===== src/rtl/lsf_spy_readout.sv =====
// Read-side controller for the MDT-hit spy buffer.
// A start command freezes the spy buffer, reads a programmed address window one word at a time,
// and streams each word downstream. The freeze is released when the window finishes.
//
// Downstream handshake (valid/ready): o_valid rises with o_data/o_last already stable.
// o_data, o_valid and o_last do not change until the cycle in which i_ready is high,
// and that cycle transfers the word. o_valid never waits on i_ready.
// i_ready may toggle freely.
module lsf_spy_readout #(
    parameter int DATA_WIDTH    = 40,
    parameter int ADDR_WIDTH    = 10,
    parameter int RD_LATENCY    = 1,
    parameter int SETTLE_CYCLES = 2
) (
    input  logic                  clock,
    input  logic                  reset,
    input  logic                  start,
    input  logic                  abort,
    input  logic [ADDR_WIDTH-1:0] start_addr,
    input  logic [ADDR_WIDTH:0]   length,
    output logic                  busy,
    output logic                  done,
    output logic                  aborted,
    output logic [ADDR_WIDTH:0]   word_count,
    output logic                  sb_freeze,
    output logic                  sb_re,
    output logic [ADDR_WIDTH-1:0] sb_raddr,
    input  logic [DATA_WIDTH-1:0] sb_rdata,
    output logic [DATA_WIDTH-1:0] o_data,
    output logic                  o_valid,
    output logic                  o_last,
    input  logic                  i_ready,
    output logic [2:0]            fsm_state
);

    typedef enum logic [2:0] {
        S_IDLE   = 3'd0,
        S_SETTLE = 3'd1,
        S_ISSUE  = 3'd2,
        S_WAIT   = 3'd3,
        S_HOLD   = 3'd4,
        S_DONE   = 3'd5
    } state_t;

    // Final counter value of the settle and read-latency phases. The counter restarts at 0 on entry.
    localparam int SETTLE_LAST_I = (SETTLE_CYCLES > 0) ? SETTLE_CYCLES - 1 : 0;
    localparam int WAIT_LAST_I   = (RD_LATENCY > 0) ? RD_LATENCY - 1 : 0;
    localparam logic [3:0] SETTLE_LAST = 4'(SETTLE_LAST_I);
    localparam logic [3:0] WAIT_LAST   = 4'(WAIT_LAST_I);
    localparam logic [ADDR_WIDTH:0] ONE_WORD = (ADDR_WIDTH+1)'(1);

    state_t                state, state_next;
    logic [3:0]            cnt;
    logic [ADDR_WIDTH-1:0] addr;
    logic [ADDR_WIDTH:0]   remaining;

    logic take_start;
    logic take_abort;
    logic load_data;
    logic handshake;

    assign sb_raddr  = addr;
    assign fsm_state = state;

    // State register, plus the phase counter shared by SETTLE and WAIT.
    always_ff @(posedge clock or posedge reset) begin
        if (reset) begin
            state <= S_IDLE;
            cnt   <= '0;
        end else begin
            state <= state_next;
            if ((state == S_SETTLE || state == S_WAIT) && state_next == state)
                cnt <= cnt + 4'd1;
            else
                cnt <= '0;
        end
    end

    // Next-state logic and the combinational strobes that steer the datapath.
    always_comb begin
        state_next = state;
        busy       = 1'b0;
        done       = 1'b0;
        sb_re      = 1'b0;
        take_start = 1'b0;
        take_abort = 1'b0;
        load_data  = 1'b0;
        handshake  = 1'b0;
        case (state)
            S_IDLE: begin
                // Abort has priority, so a start in the same cycle is dropped.
                if (start && !abort) begin
                    take_start = 1'b1;
                    if (length == '0)
                        state_next = S_DONE;
                    else if (SETTLE_CYCLES == 0)
                        state_next = S_ISSUE;
                    else
                        state_next = S_SETTLE;
                end
            end
            S_SETTLE: begin
                busy = 1'b1;
                if (cnt == SETTLE_LAST)
                    state_next = S_ISSUE;
            end
            S_ISSUE: begin
                busy       = 1'b1;
                sb_re      = 1'b1;
                state_next = S_WAIT;
            end
            S_WAIT: begin
                busy = 1'b1;
                if (cnt == WAIT_LAST) begin
                    load_data  = 1'b1;
                    state_next = S_HOLD;
                end
            end
            S_HOLD: begin
                busy = 1'b1;
                if (i_ready) begin
                    handshake  = 1'b1;
                    state_next = (remaining == ONE_WORD) ? S_DONE : S_ISSUE;
                end
            end
            S_DONE: begin
                done       = 1'b1;
                state_next = S_IDLE;
            end
            default: state_next = S_IDLE;
        endcase
        // DONE is excluded: the window has already completed there and busy is low.
        // A word accepted in the abort cycle is still counted, because handshake stays set.
        if (abort && state != S_IDLE && state != S_DONE) begin
            take_abort = 1'b1;
            load_data  = 1'b0;
            state_next = S_IDLE;
        end
    end

    // Window registers, output word register, freeze and status pulses.
    always_ff @(posedge clock or posedge reset) begin
        if (reset) begin
            addr       <= '0;
            remaining  <= '0;
            word_count <= '0;
            sb_freeze  <= 1'b0;
            o_data     <= '0;
            o_valid    <= 1'b0;
            o_last     <= 1'b0;
            aborted    <= 1'b0;
        end else begin
            aborted <= take_abort;
            if (take_start) begin
                addr       <= start_addr;
                remaining  <= length;
                word_count <= '0;
                sb_freeze  <= (length != '0);
            end
            if (load_data) begin
                o_data  <= sb_rdata;
                o_valid <= 1'b1;
                o_last  <= (remaining == ONE_WORD);
            end
            if (handshake) begin
                o_valid    <= 1'b0;
                o_last     <= 1'b0;
                addr       <= addr + ADDR_WIDTH'(1);
                remaining  <= remaining - ONE_WORD;
                word_count <= word_count + ONE_WORD;
            end
            if (state == S_DONE)
                sb_freeze <= 1'b0;
            if (take_abort) begin
                sb_freeze <= 1'b0;
                o_valid   <= 1'b0;
                o_last    <= 1'b0;
            end
        end
    end

endmodule

===== config.mk =====
export PLATFORM = asap7
export DESIGN_NAME = lsf_spy_readout
export DESIGN_NICKNAME = d
export VERILOG_FILES = /design/src/rtl/lsf_spy_readout.sv
export SDC_FILE = /design/constraint.sdc
export NUM_CORES = 1
export LEC_CHECK = 0
export BUFFER_PORTS_ARGS = -buffer_cell BUFx3_ASAP7_75t_R
export CAP_MARGIN = 20
export CORE_MARGIN = 2
export CORE_UTILIZATION = 58
export CORNER = BC
export DETAILED_ROUTE_END_ITERATION = 12
export GPL_ROUTABILITY_DRIVEN = 0
export PLACE_DENSITY = 0.95
export RECOVER_POWER = 50
export REMOVE_ABC_BUFFERS = 1
export SLEW_MARGIN = 10
export SYNTH_ARGS = -nofsm -noshare
export SYNTH_HDL_FRONTEND = slang
export SYNTH_SLANG_ARGS = --single-unit

===== constraint.sdc =====
# times in ps, capacitances in fF
create_clock -name clock -period 415 [get_ports clock]
set_clock_uncertainty 10 [all_clocks]
set_input_delay 41.5 -clock clock [delete_from_list [all_inputs] [get_ports clock]]
set_output_delay 41.5 -clock clock [all_outputs]
set_load 2 [all_outputs]

Word-level counts from Yosys, hierarchy flattened
Cells that the tools add are included.

storage, ports and cells
  flip-flop bits (word level) = 83
  output and inout port bits = 71
  bits of input ports = 66
  logic and storage cells = 73

cells by class
  multiplexer cells = 35
  reduce and logical (&&, ||, !) cells = 15
  add/sub/neg operators = 4
  equality and inequality tests = 9

operators by type and width
  operator               number
  $mux 11                4
  $mux 3                 7
  $mux 1                 20
  $mux 10                2
  $pmux 3 s5             1
  $add 11x1->11 const B  1
  $eq 11x1->1 const B    1
  $logic_not 11->1       1
  $reduce_bool 11->1     1
  $sub 11x1->11 const B  1
  $add 10x1->10 const B  1
  $reduce_bool 3->1      3
  $eq 3x2->1 const B     2
  $eq 3x3->1 const B     2
  $add 4x1->4 const B    1
  $eq 4x1->1 const B     1
  $logic_and 1x1->1      4
  $logic_not 4->1        1
  $mux 4                 1
  $reduce_or 4->1        1
  $eq 3x1->1 const B     1
  $eq 3x3->1             1
  $logic_not 3->1        1
  $ne 3x3->1 const B     1
  other kinds (3)        3

Depth between registers and ports, before layout
  depth in word-level cells = 8
  depth in mapped cells = 8
  mapped depth without buffers = 5

Worst setup path after synthesis
Ideal clock, no wire load.

  kind = register to register
  start point = register word_count[0]
  end point = register word_count[8]
  period minus slack after synthesis = 219.7 ps
  slack = 195.3 ps
  arrival time = 204.5 ps
  stages on the path, launching flop included = 7
  library setup time = 5.2 ps
  path buffers = 1
  data required time = 399.8 ps
  path through = DFFASRHQNx1 OR4x1 OR5x1 BUFx3 OR3x2 OA211x2 AO21x2

on the way
  word-level cells in the longest chain between the ends = 2

ends and longest elaborated chain
  item                      RTL line  source
  start: declaration        24        output logic [ADDR_WIDTH:0] word_count,
  start signal: assignment  170       word_count <= word_count + ONE_WORD;
  $add 11x1->11             170
  $mux 11                   165       if (handshake) begin

Every way passes these cells.
A chain may end at the register's enable or synchronous reset.

Worst setup path after layout
  start point = register state[1] (netlist: fsm_state[1])
  end point = register remaining[1]

on the way
  word-level cells in the longest chain between the ends = 3
  elaborated cells on any way between the ends = 6
  classes of those cells = eq/ne: 1; mux: 3; reduce/logical: 2

ends and longest elaborated chain
  item                                                  RTL line  source
  start: declaration                                    52        state_t state, state_next;
  start signal: assignment                              71        state <= state_next;
  $eq 3x3->1 / $logic_not 3->1 (equally long branches)  89        case (state)
  $mux 1                                                89
  $mux 11 / $reduce_bool 2->1 (equally long branches)   n/a
  end signal: assignment                                156       remaining <= length;
  end signal: assignment                                169       remaining <= remaining - ONE_WORD;
  end: declaration                                      55        logic [ADDR_WIDTH:0] remaining;

Several ways; a longest one is shown, not always the timed one.

==> metrics.txt <==
status=finished with violations; failing checks=capacitance limit, slew limit; vias in the first global route=5,068; max cap viols=1; Post-CTS Setup Bufs=0; most frequent cells in the layout=106 x BUFx3, 97 x BUFx2, 90 x INVx1; Core Box Area=102.5 sq um; Peak VDD IR=8.294 mV; Cell Pwr Density=18,470 nW/um^2; grt ovf=0; clk sinks=83; Lkg Pwr=39.44 nW; DPL Wire Length=1.207 mm; Tot GR Track Use=9.654%; warnings from Yosys=1; FMAX=3623 MHz; Total Nets Final=773; final hold violation count=0; routed len/inst=2.145 um; Max Root-Sink Buffers=2; synth top area cells=DFFASRHQNx1 51%, AO21x1 10%, OA21x2 8.2%, INVx1 6.3%, BUFx2 2.6%; proportion of layout cells with a drive suffix above 1=41.07%; Final Setup Violations=0; Hold Slack=3.684 ps; fin crit share=66.51%; CTS buffer count=9; root buffer cell=BUFx2; share of the synthesized area in the top cell type=50.67%; worst reg2reg setup slack=139 ps; Seq/Total Area, Yosys=50.67%; via count=5,467; antenna viol nets, final=0; reg2reg start=fsm_state[1]$_DFF_PP0_; adder-cell share of the synthesized area=0%; kind of start point of the critical path=register; simple-gate portion of the synthesized area=11.97%; cell total after placement=719; CP endpoint kind=register; Vias/cell=6.964; starting density of the core=60.58%; Boundary Pins=137; full die area=205.8 sq um; port bufs=136; worst-margin pin slew=351.0 ps; relative slew slack=-9.697%; Syn Inst Count=446; post-synthesis register bit count=83; deepest level of the CTS H-tree=3; xor and xnor area share after synthesis=1.291%; post-cts resize count=0; arrival time worst endpoint=301 ps; synthesis-to-finish area growth=33.65%; worst hold start=sb_rdata[36]; post-synthesis cell area=62.10 sq um; CTS clk-pin slew, worst paths=32 ps; Worst R2R End=remaining[1]$_DFFE_PP0P_; TritonRoute pass-1 iters=4; HP Class=in2reg; final WL=1.684 mm; Slew Limit Fails=58; CP max FO=16; RSZ-0062 raised after global routing=false; Hold EP=o_data[36]$_DFFE_PP0P_; die span in y=14.35 um; diode count=0; hold depth=3; fin crit period=276.0 ps; average cell area after synthesis=0.1392 sq um; standard-cell rows=37; most common cell after layout, fill and taps aside=BUFx3; Initial DRC Count=177; footprint of the multi-input gates=24.73 sq um; TritonCTS clock tree=done; first-pass GRT wire length=2.598 mm; largest net degree at the start of global routing=58; Power Total=1.533 mW; Worst Reg-to-Reg Cells=5; cell taking the most area after synthesis=DFFASRHQNx1; Setup CP Type=reg2reg; DRC Markers=0; largest family of logic cells by synthesized area=compound AO/OA/AOI/OAI gates; Setup TNS Final=0 ps; Compound-Gate Fraction of Synth Area=26.56%; Die W=14.35 um; Seq. cell area=31.46 sq um; fillcell total=471; post-synth cell types=34; clock latency on the worst-skew pair=48 ps; Non-Filler Instances=785; Worst Path Required=440 ps
kinds of logic (layout without fill, tap and decap cells):
family,after synthesis,count (layout)
compound gates,162,162
xor+xnor,5,5
buf+inv,116,299
other cells,1,83
simple gates,79,79
flops,83,83
routing by layer:
metal  global-route usage [%]  up-vias  wire length [um]
M1                          -     1945                 -
M4                      3.449      123               225
M7                          0        -                 0
M6                          0        0                 0
M3                      20.85      533               882
M5                      4.703        0               117
M2                      18.05     2866               459
through the flow:
step                setup slack (ps)  instance area, sq um  utilization, %
CTS                            148.5                 83.46           81.42
global placement               159.5                 78.41           76.50
global route                   136.7                 82.99           80.97
floorplan                      58.63                 63.82               -
detailed placement             155.1                 78.41           76.50
finish                         139.0                 82.99           80.97
cell usage after synthesis:
master	instances
BUFx3	3
AOI211x1	2
AND2x2	8
AO21x1	73
NOR2x1	8
AND2x4	1
AO221x1	5
OA222x2	2
AND4x1	6
OA22x2	1
DFFASRHQNx1	83
XOR2x2	2
AO21x2	1
NAND3x1	1
OR4x1	8
AND3x1	11
AOI21x1	4
OR3x2	1
INVx1	90
OA211x2	7
OR3x1	13
BUFx2	22
AO22x1	2
OA21x2	50
OAI22x1	1
INVx2	1
NAND2x1	9
AO32x1	10
XNOR2x2	3
AND5x1	5
TIEHIx1	1
OR2x2	7
OAI21x1	4
OR5x1	1
critical path, cell delays in order, from the launching register on:
cell	delay [ps]
DFFASRHQNx1	67
NAND2x1	25
OR4x1	61
NAND2x1	45
OA21x2	23
OA222x2	24
power by group:
group	internal (mW)	switching, mW
registers	0.471	0.0941
clock network	0.0640	0.105
logic	0.421	0.378
cell type report:
class | instances | share of cell area [%]
clock inverter | 3 | 0.3162
tap | 74 | 2.600
timing repair buffer | 193 | 18.82
multi-input combinational | 246 | 29.80
tie | 83 | 4.375
inverter | 91 | 4.814
clock buffer | 12 | 1.370
sequential | 83 | 37.91
state kept, by name (all words and copies together) (netlist names):
register	count
o_last	1
word_count	11
aborted	1
sb_raddr	10
fsm_state	3
o_data	40
o_valid	1
cnt	4
remaining	11
sb_freeze	1
worst max-delay path by stage:
| stage | start | endpoint | cells after the start |
|---|---|---|---|
| finish | fsm_state[1]$_DFF_PP0_ | remaining[1]$_DFFE_PP0P_ | 5 |
| global route | fsm_state[1]$_DFF_PP0_ | remaining[1]$_DFFE_PP0P_ | 5 |
| CTS | fsm_state[0]$_DFF_PP0_ | o_data[33]$_DFFE_PP0P_ | 6 |
| detailed placement | fsm_state[0]$_DFF_PP0_ | o_data[33]$_DFFE_PP0P_ | 6 |
| global placement | fsm_state[0]$_DFF_PP0_ | o_data[21]$_DFFE_PP0P_ | 6 |
| floorplan | fsm_state[2]$_DFF_PP0_ | o_data[0]$_DFFE_PP0P_ | 4 |
repair_timing:
| action | in CTS | in global routing |
|---|---|---|
| endpoints found under the setup margin | 0 | 0 |
| endpoints found under the hold margin | 50 | 1 |
| hold buffers | 50 | 1 |
Note: power is estimated with default switching activity, not from simulation.
